**src/rtl/alu_pkg.sv**
```systemverilog
// Shared definitions for the ALU and its issue queue: ALUControl codes,
// command layout and default sizes.
package alu_pkg;

  localparam int DEPTH_DEF = 4;
  localparam int WIDTH_DEF = 32;
  localparam int TAG_W_DEF = 4;

  localparam logic [2:0] ALU_AND  = 3'b000;
  localparam logic [2:0] ALU_OR   = 3'b001;
  localparam logic [2:0] ALU_ADD  = 3'b010;
  localparam logic [2:0] ALU_ANDN = 3'b100;
  localparam logic [2:0] ALU_ORN  = 3'b101;
  localparam logic [2:0] ALU_SUB  = 3'b110;
  localparam logic [2:0] ALU_SLT  = 3'b111;

  typedef struct packed {
    logic [2:0]           ctrl;
    logic [WIDTH_DEF-1:0] a;
    logic [WIDTH_DEF-1:0] b;
    logic [TAG_W_DEF-1:0] tag;
  } alu_cmd_t;

endpackage

```
**src/rtl/sync_fifo.sv**
```systemverilog
// Synchronous FIFO with occupancy count. The read port is combinational and
// reads zero while empty. Push is ignored when full, pop when empty.
module sync_fifo #(
  parameter int W     = 8,
  parameter int DEPTH = 4,
  localparam int AW   = $clog2(DEPTH),
  localparam int CW   = $clog2(DEPTH) + 1
) (
  input  logic          clk,
  input  logic          rst_n,
  input  logic          push,
  input  logic [W-1:0]  wdata,
  input  logic          pop,
  output logic [W-1:0]  rdata,
  output logic          full,
  output logic          empty,
  output logic [CW-1:0] count
);

  logic [W-1:0]  mem [DEPTH];
  logic [AW-1:0] wr_ptr;
  logic [AW-1:0] rd_ptr;
  logic          do_push;
  logic          do_pop;

  assign full    = (count == CW'(DEPTH));
  assign empty   = (count == '0);
  assign do_push = push && !full;
  assign do_pop  = pop && !empty;
  assign rdata   = empty ? '0 : mem[rd_ptr];

  always_ff @(posedge clk) begin
    if (do_push) mem[wr_ptr] <= wdata;
  end

  // DEPTH is a power of two, so pointers wrap by natural overflow.
  always_ff @(posedge clk or negedge rst_n) begin
    if (!rst_n) begin
      wr_ptr <= '0;
      rd_ptr <= '0;
      count  <= '0;
    end else begin
      if (do_push) wr_ptr <= wr_ptr + 1'b1;
      if (do_pop)  rd_ptr <= rd_ptr + 1'b1;
      case ({do_push, do_pop})
        2'b10:   count <= count + 1'b1;
        2'b01:   count <= count - 1'b1;
        default: count <= count;
      endcase
    end
  end

endmodule

```
**src/rtl/alu_issue_queue.sv**
```systemverilog
// Issue queue in front of the combinational ALU: buffers tagged commands,
// feeds the head to the ALU and registers the result for a downstream consumer.
module alu_issue_queue
  import alu_pkg::*;
#(
  parameter int DEPTH = DEPTH_DEF,
  parameter int WIDTH = WIDTH_DEF,
  parameter int TAG_W = TAG_W_DEF
) (
  input  logic                     clk,
  input  logic                     rst_n,
  input  logic                     in_valid,
  output logic                     in_ready,
  input  logic [2:0]               in_ctrl,
  input  logic [WIDTH-1:0]         in_a,
  input  logic [WIDTH-1:0]         in_b,
  output logic [WIDTH-1:0]         alu_a,
  output logic [WIDTH-1:0]         alu_b,
  output logic [2:0]               alu_ctrl,
  input  logic [WIDTH-1:0]         alu_z,
  output logic                     res_valid,
  input  logic                     res_ready,
  output logic [WIDTH-1:0]         res_z,
  output logic                     res_zero,
  output logic [TAG_W-1:0]         res_tag,
  output logic [$clog2(DEPTH):0]   count
);

  localparam int EW = 3 + 2 * WIDTH + TAG_W;

  typedef struct packed {
    logic [2:0]       ctrl;
    logic [WIDTH-1:0] a;
    logic [WIDTH-1:0] b;
    logic [TAG_W-1:0] tag;
  } entry_t;

  entry_t           wr_entry;
  entry_t           head;
  logic             full;
  logic             empty;
  logic             push;
  logic             pop;
  logic [TAG_W-1:0] tag_cnt;

  // Handshakes: a transfer happens on a rising edge where valid && ready.
  // in_ready depends only on occupancy (no same-cycle pop bypass); the
  // producer must hold its command until accepted. res_valid stays high and
  // res_* stay stable until the consumer takes them with res_ready.
  assign in_ready = !full;
  assign push     = in_valid && in_ready;
  assign pop      = !empty && (!res_valid || res_ready);

  assign wr_entry = '{ctrl: in_ctrl, a: in_a, b: in_b, tag: tag_cnt};

  sync_fifo #(
    .W     (EW),
    .DEPTH (DEPTH)
  ) u_fifo (
    .clk   (clk),
    .rst_n (rst_n),
    .push  (push),
    .wdata (wr_entry),
    .pop   (pop),
    .rdata (head),
    .full  (full),
    .empty (empty),
    .count (count)
  );

  assign alu_a    = head.a;
  assign alu_b    = head.b;
  assign alu_ctrl = head.ctrl;

  always_ff @(posedge clk or negedge rst_n) begin
    if (!rst_n) begin
      tag_cnt <= '0;
    end else if (push) begin
      tag_cnt <= tag_cnt + 1'b1;
    end
  end

  always_ff @(posedge clk or negedge rst_n) begin
    if (!rst_n) begin
      res_valid <= 1'b0;
      res_z     <= '0;
      res_zero  <= 1'b0;
      res_tag   <= '0;
    end else if (pop) begin
      res_valid <= 1'b1;
      res_z     <= alu_z;
      res_zero  <= (alu_z == '0);
      res_tag   <= head.tag;
    end else if (res_valid && res_ready) begin
      res_valid <= 1'b0;
    end
  end

endmodule
```
**config.mk**
```make
export PLATFORM = asap7
export DESIGN_NAME = alu_issue_queue
export DESIGN_NICKNAME = d
export VERILOG_FILES = /design/src/rtl/alu_pkg.sv /design/src/rtl/sync_fifo.sv /design/src/rtl/alu_issue_queue.sv
export SDC_FILE = /design/constraint.sdc
export NUM_CORES = 1
export LEC_CHECK = 0
export ABC_CLOCK_PERIOD_IN_PS = 410
export BUFFER_PORTS_ARGS = -buffer_cell BUFx2_ASAP7_75t_R
export CAP_MARGIN = 20
export CORE_MARGIN = 3
export CORE_UTILIZATION = 60
export CORNER = BC
export CTS_CLUSTER_DIAMETER = 25
export DETAILED_ROUTE_END_ITERATION = 8
export PLACE_DENSITY = 0.86
export SYNTH_ARGS = -nofsm -noshare
export SYNTH_HDL_FRONTEND = slang
export SYNTH_SLANG_ARGS = --single-unit
```
**constraint.sdc**
```tcl
# times in ps, capacitances in fF
create_clock -name clk -period 410 [get_ports clk]
set_clock_uncertainty 10 [all_clocks]
set_input_delay 41 -clock clk [delete_from_list [all_inputs] [get_ports clk]]
set_output_delay 41 -clock clk [all_outputs]
set_load 1 [all_outputs]
```
**asap7_excerpts/config.mk**
```make
# From asap7/config.mk (excerpt)
# The design's config.mk overrides what is set with ?=.
export DONT_USE_CELLS          = *x1p*_ASAP7* *xp*_ASAP7*
export DONT_USE_CELLS          += SDF* ICG*
export PLACE_DENSITY ?= 0.60
export MIN_ROUTING_LAYER       ?= M2
export MIN_CLK_ROUTING_LAYER   ?= M4
export MAX_ROUTING_LAYER       ?= M7
```
**asap7_excerpts/tech.lef**
```lef
# From asap7/lef/asap7_tech_1x_201209.lef (excerpt)
LAYER M2
  TYPE ROUTING ;
  DIRECTION HORIZONTAL ;
  WIDTH 0.018 ;
  PITCH 0.045 0.036 ;
END M2
LAYER M3
  TYPE ROUTING ;
  DIRECTION VERTICAL ;
  PITCH 0.036 ;
  WIDTH 0.018 ;
END M3
LAYER M4
  TYPE ROUTING ;
  DIRECTION HORIZONTAL ;
  PITCH 0.048 ;
  WIDTH 0.024 ;
END M4
LAYER M5
  TYPE ROUTING ;
  DIRECTION VERTICAL ;
  PITCH 0.048 ;
  WIDTH 0.024 ;
END M5
LAYER M6
  TYPE ROUTING ;
  DIRECTION HORIZONTAL ;
  PITCH 0.064 ;
  WIDTH 0.032 ;
END M6
LAYER M7
  TYPE ROUTING ;
  DIRECTION VERTICAL ;
  PITCH 0.064 ;
  WIDTH 0.032 ;
  TYPE ROUTING ;
  DIRECTION VERTICAL ;
END M7
# From asap7/lef/asap7sc7p5t_28_R_1x_220121a.lef (excerpt)
SITE asap7sc7p5t
  CLASS CORE ;
  SIZE 0.054 BY 0.270 ;
END asap7sc7p5t
```
**asap7_excerpts/setRC.tcl**
```tcl
# From asap7/setRC.tcl (excerpt)
# kohm/um and fF/um, for estimates until the routed wires are extracted.
set_layer_rc -layer M2 -resistance 4.62311E-02 -capacitance 1.84542E-01
set_layer_rc -layer M3 -resistance 3.63251E-02 -capacitance 1.53955E-01
set_layer_rc -layer M4 -resistance 2.03083E-02 -capacitance 1.89434E-01
set_layer_rc -layer M5 -resistance 1.93005E-02 -capacitance 1.71593E-01
set_layer_rc -layer M6 -resistance 1.18619E-02 -capacitance 1.76146E-01
set_layer_rc -layer M7 -resistance 1.25311E-02 -capacitance 1.47030E-01
set_wire_rc -signal -resistance 3.23151E-02 -capacitance 1.73323E-01
set_wire_rc -clock -resistance 5.13971E-02 -capacitance 1.44549E-01
```
**asap7_excerpts/cells.lib**
```liberty
/* Parts of the Liberty data used for synthesis and timing (excerpt, values as in the source). It
   holds, for a selection of cell families, the type with the most total area after synthesis of run
   1. Some cells of the worst setup path after layout of run 1 are included. Some of that path's
   arcs have their delay table, with only the index points near the path's slews and loads. Of an
   arc's conditions, only those that set its delay on the path are kept. All files have the units
   and conditions of the first. Other cells, attributes and tables are omitted. */
/* asap7/lib/NLDM/asap7sc7p5t_INVBUF_RVT_FF_nldm_220122.lib.gz */
library (asap7sc7p5t_INVBUF_RVT_FF_nldm_211120) {
  delay_model : table_lookup;
  capacitive_load_unit (1,ff);
  leakage_power_unit : "1pW";
  time_unit : "1ps";
  voltage_unit : "1V";
  nom_temperature : 0;
  nom_voltage : 0.77;
  operating_conditions (PVT_0P77V_0C) {
    process : 1;
    temperature : 0;
    voltage : 0.77;
  }
  lu_table_template (delay_template_7x7_x1) {
    variable_1 : input_net_transition;
    variable_2 : total_output_net_capacitance;
  }
  cell (BUFx2_ASAP7_75t_R) {
    area : 0.0729;
    leakage_power () {
      value : 86.9786;
    }
    pin (Y) {
      direction : output;
      function : "A";
      timing () {
        related_pin : "A";
        timing_sense : positive_unate;
        timing_type : combinational;
        cell_fall (delay_template_7x7_x1) {
          index_1 ("5, 10");
          index_2 ("1.44, 2.88, 5.76");
          values ( \
            "13.3951, 15.6055, 19.421", \
            "15.033, 17.2451, 21.0313" \
          );
        }
      }
    }
    pin (A) {
      direction : input;
      capacitance : 0.577042;
    }
  }
  cell (INVx2_ASAP7_75t_R) {
    area : 0.05832;
    pin (Y) {
      direction : output;
      function : "!A";
      timing () {
        related_pin : "A";
        timing_sense : negative_unate;
        timing_type : combinational;
        cell_fall (delay_template_7x7_x1) {
          index_1 ("10, 20, 40");
          index_2 ("23.04, 46.08, 92.16");
          values ( \
            "31.1912, 57.9566, 111.218", \
            "34.3626, 60.9401, 114.352", \
            "40.8532, 67.3162, 120.692" \
          );
        }
      }
    }
    pin (A) {
      direction : input;
      capacitance : 1.32045;
    }
  }
}
/* asap7/lib/NLDM/asap7sc7p5t_OA_RVT_FF_nldm_211120.lib.gz */
library (asap7sc7p5t_OA_RVT_FF_nldm_211120) {
  lu_table_template (delay_template_7x7_x1) {
    variable_1 : input_net_transition;
    variable_2 : total_output_net_capacitance;
  }
  cell (OA211x2_ASAP7_75t_R) {
    area : 0.11664;
    leakage_power () {
      value : 109.87;
    }
    pin (Y) {
      direction : output;
      function : "(A1 * B * C) + (A2 * B * C)";
      timing () {
        related_pin : "C";
        timing_sense : positive_unate;
        timing_type : combinational;
        when : "(A1 * A2 * B)";
        cell_fall (delay_template_7x7_x1) {
          index_1 ("160, 320");
          index_2 ("1.44, 2.88");
          values ( \
            "68.6112, 72.0345", \
            "94.7547, 98.6063" \
          );
        }
      }
    }
    pin (A1) {
      direction : input;
      capacitance : 0.541166;
    }
    pin (A2) {
      direction : input;
      capacitance : 0.570419;
    }
    pin (B) {
      direction : input;
      capacitance : 0.437017;
    }
    pin (C) {
      direction : input;
      capacitance : 0.447261;
    }
  }
  cell (OA21x2_ASAP7_75t_R) {
    area : 0.10206;
    pin (Y) {
      direction : output;
      function : "(A1 * B) + (A2 * B)";
      timing () {
        related_pin : "A1";
        timing_sense : positive_unate;
        timing_type : combinational;
        cell_fall (delay_template_7x7_x1) {
          index_1 ("10, 20");
          index_2 ("1.44, 2.88, 5.76");
          values ( \
            "18.0556, 20.5361, 24.6566", \
            "20.2547, 22.7275, 26.8179" \
          );
        }
      }
    }
    pin (A1) {
      direction : input;
      capacitance : 0.618357;
    }
    pin (A2) {
      direction : input;
      capacitance : 0.64849;
    }
    pin (B) {
      direction : input;
      capacitance : 0.636321;
    }
  }
}
/* asap7/lib/NLDM/asap7sc7p5t_SIMPLE_RVT_FF_nldm_211120.lib.gz */
library (asap7sc7p5t_SIMPLE_RVT_FF_nldm_250407) {
  cell (AND3x1_ASAP7_75t_R) {
    area : 0.08748;
    cell_leakage_power : 64.4823;
    leakage_power () {
      value : 64.4823;
    }
    pin (Y) {
      direction : output;
      function : "(A * B * C)";
    }
    pin (A) {
      direction : input;
      capacitance : 0.653322;
    }
    pin (B) {
      direction : input;
      capacitance : 0.612447;
    }
    pin (C) {
      direction : input;
      capacitance : 0.645417;
    }
  }
}
/* asap7/lib/NLDM/asap7sc7p5t_SEQ_RVT_FF_nldm_220123.lib */
library (asap7sc7p5t_SEQ_RVT_FF_nldm_220123) {
  lu_table_template (delay_template_7x7) {
    variable_1 : input_net_transition;
    variable_2 : total_output_net_capacitance;
  }
  cell (DFFASRHQNx1_ASAP7_75t_R) {
    area : 0.37908;
    pin (QN) {
      direction : output;
      function : "IQN";
      timing () {
        related_pin : "CLK";
        timing_sense : non_unate;
        timing_type : rising_edge;
        cell_rise (delay_template_7x7) {
          index_1 ("10, 20, 40");
          index_2 ("1.44, 2.88, 5.76");
          values ( \
            "42.001, 47.8334, 57.5094", \
            "44.7092, 50.5411, 60.2201", \
            "48.6359, 54.4694, 64.1477" \
          );
        }
      }
    }
    pin (CLK) {
      direction : input;
      capacitance : 0.503152;
    }
    pin (D) {
      direction : input;
      capacitance : 0.623429;
    }
    pin (RESETN) {
      direction : input;
      capacitance : 0.802909;
    }
    pin (SETN) {
      direction : input;
      capacitance : 1.16446;
    }
    ff (IQN,IQNN) {
      clear : "!SETN";
      clocked_on : "CLK";
      next_state : "!D";
      preset : "!RESETN";
    }
  }
  cell (DFFHQNx1_ASAP7_75t_R) {
    area : 0.2916;
    leakage_power () {
      value : 150.698;
    }
    pin (QN) {
      direction : output;
      function : "IQN";
    }
    pin (CLK) {
      direction : input;
      capacitance : 0.52201;
    }
    pin (D) {
      direction : input;
      capacitance : 0.62135;
    }
    ff (IQN,IQNN) {
      clocked_on : "CLK";
      next_state : "!D";
    }
  }
}
```
Word-level counts from Yosys, hierarchy flattened. Memories as Yosys holds them, arrays and structs flattened. Cells that the tools add are included.

Input bits: 103. RAM bits: 284. Register bits: 49. Logic and storage cells: 36. Memories: 1. Output and inout bits: 109.

Memory list: u_fifo.mem (words 4, bits a word 71, read ports 1, clocked after Yosys merged registers in 0, wr ports 1, RTL line sync_fifo.sv:20) `logic [W-1:0] mem [DEPTH];`.

Eq/ne operators: 3. Mux-type cells: 6. $add $sub $neg: 5. Reduce and logical (&&, ||, !) cells: 13.

Operator list (number): 71-bit two-way mux (1); 32-bit logical NOT (1); 3-bit one-hot mux with 2 select lines (1); 1-bit logical AND (5); 2-bit by 1-bit adder with 2-bit output (second input constant) (2); 4-bit by 1-bit adder with 4-bit output (second input constant) (1); 1-bit two-way mux (4); 2-bit nonzero test (2); 3-bit by 1-bit adder with 3-bit output (second input constant) (1); 3-bit == test (second input constant) (1); 1-bit logical NOT (3); 3-bit logical NOT (1); 3-bit by 1-bit subtractor with 3-bit output (second input constant) (1); 2-bit by 1-bit == test with 1-bit output (second input constant) (1); 2-bit == test (second input constant) (1); 1-bit logical OR (1).

Logic depth before layout (Yosys ltp). Gate-level depths: netlist of run 1.

Word-level depth: 6. Mapped depth: 7.

By module. A second synthesis of run 1 with hierarchy kept.

Cells, all modules: 1716. Area, all modules: 222.447 um2.

By module, submodules not included: sync_fifo (area each 195.008 um2, times used 1, cells each 1528); alu_issue_queue (area each 27.440 um2, times used 1, cells each 188).

Least setup slack after synthesis of run 1. Ideal clock, no wire load.

Path type: register to output. From: register u_fifo.rd_ptr[0]. To: output alu_a[0]. Buffers on the path: 4. Cell stages (with the launch flop): 8. Arrival: 170.8 ps. Path slack: 188.2 ps. Required time: 359.0 ps. Path through: DFFASRHQNx1 > BUFx2 > BUFx2 > BUFx2 > NAND2x1 > OA211x2 > OA21x2 > BUFx2.

RTL lines: start, declared (RTL line sync_fifo.sv:22) `logic [AW-1:0] rd_ptr;`; start signal, assigned (RTL line sync_fifo.sv:44) `if (do_pop) rd_ptr <= rd_ptr + 1'b1;`; end, declared (RTL line alu_issue_queue.sv:17) `output logic [WIDTH-1:0] alu_a,`.

Worst setup path in the final report of run 1.
From: register u_fifo.rd_ptr[1]. To: output alu_b[28].

Longest elaborated chain between the ends: 2.

Ends and longest elaborated chain: memory 4 x 71 bit; 71-bit two-way mux (RTL line sync_fifo.sv:30) `assign rdata = empty ? '0 : mem[rd_ptr];`; end, declared (RTL line alu_issue_queue.sv:18) `output logic [WIDTH-1:0] alu_b,`.

No other way between the ends.

The excerpt's cells in the synthesized netlist of run 1.
Cells by type: DFFHQNx1 (number 284, total area 82.814 um2); AND3x1 (number 284, total area 24.844 um2); DFFASRHQNx1 (number 49, total area 18.575 um2); OA211x2 (number 138, total area 16.096 um2); BUFx2 (number 199, total area 14.507 um2); OA21x2 (number 71, total area 7.246 um2); INVx2 (number 1, total area 0.058 um2); other types (24) (number 882, total area 70.115 um2); all cells (number 1908, total area 234.257 um2).

Slew, load and delay along the final worst setup path of run 1. Loads are pin plus wire capacitance. Wire resistance can move a delay away from a plain table lookup.

Path type: register to output. Clock arrival at the launching flip-flop: 72.3 ps.

Arcs: DFFASRHQNx1 (timing arc CLK to QN, edge in and out rise to rise, input wire delay 0.0 ps, input slew 11.8 ps, fanout 2, load capacitance 2.09 fF, cell delay 45.1 ps, output arrival 117.3 ps); INVx2 (timing arc A to Y, edge in and out rise to fall, input wire delay 0.1 ps, input slew 22.7 ps, fanout 70, load capacitance 55.25 fF, cell delay 60.5 ps, output arrival 177.9 ps); OA211x2 (timing arc C to Y, edge in and out fall to fall, input wire delay 21.0 ps, input slew 167.4 ps, fanout 1, load capacitance 0.82 fF, cell delay 68.3 ps, output arrival 267.3 ps); OA21x2 (timing arc A1 to Y, edge in and out fall to fall, input wire delay 0.1 ps, input slew 14.3 ps, fanout 1, load capacitance 1.02 fF, cell delay 18.3 ps, output arrival 285.6 ps); BUFx2 (timing arc A to Y, edge in and out fall to fall, input wire delay 0.1 ps, input slew 7.9 ps, fanout 1, load capacitance 1.65 fF, cell delay 14.6 ps, output arrival 300.3 ps).

Arrival: 300.6 ps. Required time: 359.0 ps. Path slack: 58.4 ps.

==> results of run 1 <==
[per-layer routing]
layer	vias to the layer above	wire length, um	global-route usage
M7	-	0	0
M6	0	4	0
M5	10	255	0.0289
M4	226	830	0.0370
M3	1430	2760	0.200
M2	9499	1840	0.213
M1	6778	-	-
[cells in the mapped netlist (19+ instances only)]
library cell / n / area, um^2
INVx1: 315 / 13.8
AND3x1: 284 / 24.8
DFFHQNx1: 284 / 82.8
BUFx2: 199 / 14.5
AO21x1: 159 / 13.9
AO21x2: 142 / 14.5
NAND2x1: 142 / 12.4
OA211x2: 138 / 16.1
OA21x2: 71 / 7.25
DFFASRHQNx1: 49 / 18.6
AND2x2: 38 / 3.32
AOI21x1: 19 / 2.22
[power by group]
part | leakage [uW] | internal, uW | switching [uW]
Clock | 0.00775 | 549 | 437
Combinational | 0.0956 | 1870 | 1730
Sequential | 0.0501 | 2290 | 334
[flip-flops by register name, summed over array words and instances, names as in the netlist]
register       cells
u_fifo.mem       284
tag_cnt            4
u_fifo.wr_ptr      2
res_zero           1
u_fifo.rd_ptr      2
res_valid          1
res_tag            4
res_z             32
u_fifo.count       3
[area by class of cell]
class	instances	area [um^2]
Tap cell	144	4.20
Clock inverter	2	0.190
Clock buffer	60	9.03
Multi-Input combinational cell	1037	100
Inverter	316	13.9
Tie cell	49	2.14
Timing Repair Buffer	442	33.0
Fill cell	1788	119
Sequential cell	333	101
[kinds of logic after synthesis]
kind of cell,after synthesis
AOI/OAI and AO/OA,537
xor gates and xnor gates,11
buffers and inverters,537
DFF,333
other,1
and+or+nand+nor,489
[through the flow]
| stage | hold WS, ps | util | power (uW) | instance area, um^2 |
|---|---|---|---|---|
| detailed placement | 25.5 | 0.626 | 6180 | 240 |
| global route | 1.06 | 0.689 | 7440 | 264 |
| floorplan | 14.1 | - | 5830 | 236 |
| finish | 6.95 | 0.689 | 7210 | 264 |
| global placement | 25.3 | 0.626 | 6140 | 240 |
| CTS | 0.199 | 0.689 | 7190 | 264 |
[path summary, 6_finish.rpt]
check	start	depth (start not counted)	endpoint	slack (ps)
max	u_fifo.rd_ptr[1]$_DFFE_PN0P_	4	alu_b[28]	58
min	in_valid	5	tag_cnt[1]$_DFFE_PN0P_	7
max reg2reg	u_fifo.count[1]$_DFFE_PN0P_	5	u_fifo.mem[1][68]$_DFFE_PP_	82
min reg2reg	u_fifo.mem[1][3]$_DFFE_PP_	1	u_fifo.mem[1][3]$_DFFE_PP_	26
max in group asynchronous	rst_n	4	res_z[25]$_DFFE_PN0P_	320
min in group asynchronous	rst_n	3	res_z[19]$_DFFE_PN0P_	8
[worst max-delay path: stages, from the launching register on]
cell         delay (ps)
DFFASRHQNx1          45
INVx2                60
OA211x2              68
OA21x2               18
BUFx2                15
==> flow_summary.toml, run 1 <==
[logic_synthesis]
yosys.area_share.simple = 0.186
synth-seq-cells = 333
synth.yosys.seq_area_share = 0.433
yosysUniqueCellTypes = 31
ys_warn_count = 1
synth_comb_area_leader = "compound AO/OA/AOI/OAI gates"
async_reset_ff_frac = 0.147
postSynthAreaPerCell_um2 = 0.123
ys.flop_type = "DFFHQNx1"
syn_inst = 1908
synth_xor_area_frac = 0.00753
syn_area_um2 = 234
synth-compound-area-share = 0.235
synthAdderAreaFrac = 0

[timing]
finalWorstPathRequiredPeriod_ps = 352
rsz0062_at_grt = "false"
fin_ws_ps = 58.4
period_share = 0.858
relSlewSlack = 0.322
finalHoldViolCount = 0
slew_viol_final = 0
worst_pin_slew_ps = 217
max_freq_mhz = 2840
setup_viol = 0
setup_tns_ps = 0

[drt]
wl_um = 5700
route.detailed.drc = 0
num_vias = 17900
viasPerCell = 7.53
ant_nets = 0
wire_per_inst_um = 2.39
drt-initial-drc-count = 414
drt-pass1-iter-count = 4

[run]
max-cap-violations = 0

[cells_and_area]
nets = 2321
stdcell_count = 2383
drive_gt1_frac = 0.408
layout_common_cells = "BUFx2, INVx1, AND3x1, DFFHQNx1, AO21x1"
diodes = 0
syn2layout_area_growth_pct = 12.8
final_common_cell = "BUFx2"

[clock_tree]
cts-htree-levels = 2
clock_latency_ps = 73
postCtsSetupBuffers = 0
ctsHoldBuffers = 205
cts_made_buffers = 39
clk_pin_slew_ps = 13
cts_sinks = 333
cts_tree = "done"
ctsResizeCount = 0
clk_path_buf_depth = 3
cts_root_buffer = "BUFx4"

[worst_setup_path]
cp-start-kind = "register"
critPathKind = "register to output port"
cp_max_fo = 70
worstPathRequired_ps = 359
arrival_ps = 301
cp-end-kind = "output port"

[global_routing]
grt_max_degree = 77
grt_usage = 0.0984
grt.overflow.total = 0
grt_pass1_vias = 16100
grt_pass1_wl_um = 8660

[placed_design]
io_buffer_count = 211
post-place-ws_ps = 99.8
dpl.hpwl_um = 3340
dp.cells = 2114
place.gp.congestion = 0.557

[outcome]
status = "complete, no violations"

[hold_path]
min_path_type = "input pin to register"

[die]
coreArea_um2 = 383
die-area_um2 = 664
die_x_um = 25.8
initial_core_util = 0.611
die_y_um = 25.8
num_io_pins = 212
fp-row-count = 72

[power_and_ir_drop]
power_density_nw_per_um2 = 27300
vdd_drop_max_uv = 8340
p_leak_uw = 0.154
Power figures use the tool's default switching activity.
==> run 2: changes to the inputs <==
SLEW_MARGIN = 10   (was unset)
SYNTH_HIERARCHICAL = 1   (was unset)
SYNTH_MINIMUM_KEEP_SIZE = 0   (was unset)
==> run 2 against run 1 <==
- global-route usage grew 0.21 points
- via count shrank 4.6%
- design area grew 1.8%
- area after synthesis shrank 5.0%
- maximum frequency shrank 4.9%
- die area shrank 3.9%
- synthesized cell count shrank 10%
- wire length shrank 1.9%
- worst hold slack lost 2.9 ps
- register-to-register slack lost 17 ps
- sequential power grew 6%
- critical path type unchanged
- largest cell class unchanged
==> flow_summary.toml, run 2 <==
[timing]
rsz0062_at_grt = "false"
finalWorstPathRequiredPeriod_ps = 370
worst_pin_slew_ps = 190
relSlewSlack = 0.408
setup_viol = 0
period_share = 0.902
finalHoldViolCount = 0
max_freq_mhz = 2710
slew_viol_final = 0
setup_tns_ps = 0

[clock_tree]
cts_sinks = 333
clk_path_buf_depth = 3
postCtsSetupBuffers = 0
cts_root_buffer = "BUFx4"
cts_made_buffers = 39
cts-htree-levels = 2
clk_pin_slew_ps = 14
cts_tree = "done"
clock_latency_ps = 71

[drt]
wire_per_inst_um = 2.32
drt-pass1-iter-count = 4
wl_um = 5590
viasPerCell = 7.11
ant_nets = 0
route.detailed.drc = 0
num_vias = 17100
drt-initial-drc-count = 459
m3_length_um = 2860
m2Wirelength_um = 1790
wl_m4_um = 659

[die]
die_x_um = 25.3
fp-row-count = 70
coreArea_um2 = 363
num_io_pins = 212
die_y_um = 25.3
die-area_um2 = 638
initial_core_util = 0.612

[cells_and_area]
drive_gt1_frac = 0.436
largest_register_ffs = 284
final_cell_area_um2 = 269
layout_common_cells = "BUFx2, DFFHQNx1, AO21x1"
reg_top3 = "u_fifo/mem x284, res_z x32"
filler_cell_count = 1613
final_common_cell = "BUFx2"
largest_register = "u_fifo/mem"
nets = 2343
syn2layout_area_growth_pct = 20.9
diodes = 0
stdcell_count = 2408

[global_routing]
grt_pass1_vias = 16200
grt.overflow.total = 0
grt_max_degree = 81
grt_usage = 0.101
grt_pass1_wl_um = 8490

[placed_design]
io_buffer_count = 211
place.gp.congestion = 0.553
dpl.hpwl_um = 3210
dpl_cell_area_um2 = 234
dp.cells = 2003

[worst_setup_path]
cp_max_fo = 73
crit_buf_inv = 2
critPathSlowestCell = "DFFASRHQNx1"
cp-start-kind = "register"
crit_cells = 5
path_delay_family = "buffers and inverters"
critPathKind = "register to output port"
r2r.worst_path.cells = 10
cp_slowest_stage_delay_ps = 64
worstPathRequired_ps = 359
arrival_ps = 319
r2r_slack_ps = 65
cp-end-kind = "output port"
worstPathCellList = "AND2x2, NAND2x2, BUFx3, OA21x2, BUFx2"

[logic_synthesis]
synth.yosys.seq_area_share = 0.456
async_reset_ff_frac = 0.147
synth-seq-cells = 333
syn_inst = 1716
yosysMostFrequentCell = "DFFHQNx1"
ys_top_cells_by_area = "DFFHQNx1, AO21x1, NOR2x1"
ys.flop_type = "DFFHQNx1"
ys_warn_count = 33
yosysUniqueCellTypes = 28
syn_area_um2 = 222
netlist.area_leader.share = 0.372
synth_common_cells = "DFFHQNx1, AO21x1, NOR2x1"
yosys.area.top_type = "DFFHQNx1"
postSynthAreaPerCell_um2 = 0.130

[run]
max-cap-violations = 0

[hold_path]
min_path_type = "input pin to register"
hold_path_depth = 5

[power_and_ir_drop]
p_leak_uw = 0.156
power.total_uw = 7810
power_density_nw_per_um2 = 29000
vdd_drop_max_uv = 9180

[outcome]
status = "complete, no violations"
-- run 2: cell types whose count changed after synthesis, sizes merged, moves of 3 or more --
| cell | previous run | this run |
|---|---|---|
| AND2 | 38 | 42 |
| OA211 | 138 | 147 |
| AO21 | 301 | 322 |
| AO221 | 3 | 0 |
| AND3 | 284 | 73 |
| AOI21 | 19 | 1 |
| INV | 316 | 196 |
| BUF | 221 | 137 |
| NOR2 | 3 | 215 |
-- run 2: layer usage --
layer  track usage  vias to the layer above  part of all wire
M7               0                        -                 0
M6               0                        4           0.00018
M5          0.0295                        6             0.049
M4          0.0358                      228              0.12
M3           0.221                     1217              0.51
M2           0.200                     9032              0.32
M1               -                     6637                 -
-- run 2: cells by family after synthesis --
group / Yosys count / share of synthesized area
flip-flops: 333 / 0.456
buffers and inverters: 333 / 0.0977
AND/OR/NAND/NOR: 492 / 0.195
AO/OA/AOI/OAI: 547 / 0.245
XOR/XNOR: 9 / 0.00649
other: 2 / 0.000393
-- run 2: tightest hold or removal path, cell delays in order --
cell,delay (ps)
BUFx2,11
BUFx2,13
OR5x1,13
OR5x1,15
OAI21x1,6
-- run 2: layout make-up --
type                    count  area, um^2  area share
clock inverters             3       0.204    0.000759
multi-input cells        1048        99.3       0.369
flip-flops and latches    333         101       0.377
inverters                 196        8.60      0.0320
repair buffers            573        43.1       0.160
clock buffers              66        10.0      0.0374
tie cells                  49        2.14     0.00797
well taps                 140        4.08      0.0152
-- run 2: power breakdown --
part | switching (uW) | leakage (uW) | internal, uW
combinational | 1810 | 0.0973 | 2160
clock | 448 | 0.00862 | 609
sequential | 425 | 0.0499 | 2360
-- run 2: path summary, 6_finish.rpt --
path                                           endpoint                         from
setup / recovery                               alu_a[5]  u_fifo/count[0]$_DFFE_PN0P_
hold / removal                     res_zero$_DFFE_PN0P_                    alu_z[16]
setup reg to reg            u_fifo/mem[0][67]$_DFFE_PP_  u_fifo/count[0]$_DFFE_PN0P_
hold reg to reg                    res_zero$_DFFE_PN0P_         res_zero$_DFFE_PN0P_
max in group asynchronous  u_fifo/rd_ptr[0]$_DFFE_PN0P_                        rst_n
min in group asynchronous          res_z[6]$_DFFE_PN0P_                        rst_n
-- run 2: timing repair --
item,CTS,global route
hold endpoints to repair,354,5
gates resized for setup,0,0
hold buffers,334,2
-- run 2: through the flow --
step | utilization | hold WS (ps) | setup WS (ps)
2_1_floorplan | - | 14.1 | 110
3_3_place_gp | 0.645 | 28.1 | 88.2
3_5_place_dp | 0.645 | 28.0 | 80.8
4_1_cts | 0.740 | 0.00950 | 48.7
5_1_grt | 0.740 | 0.0720 | 33.7
6_report | 0.740 | 4.05 | 40.3
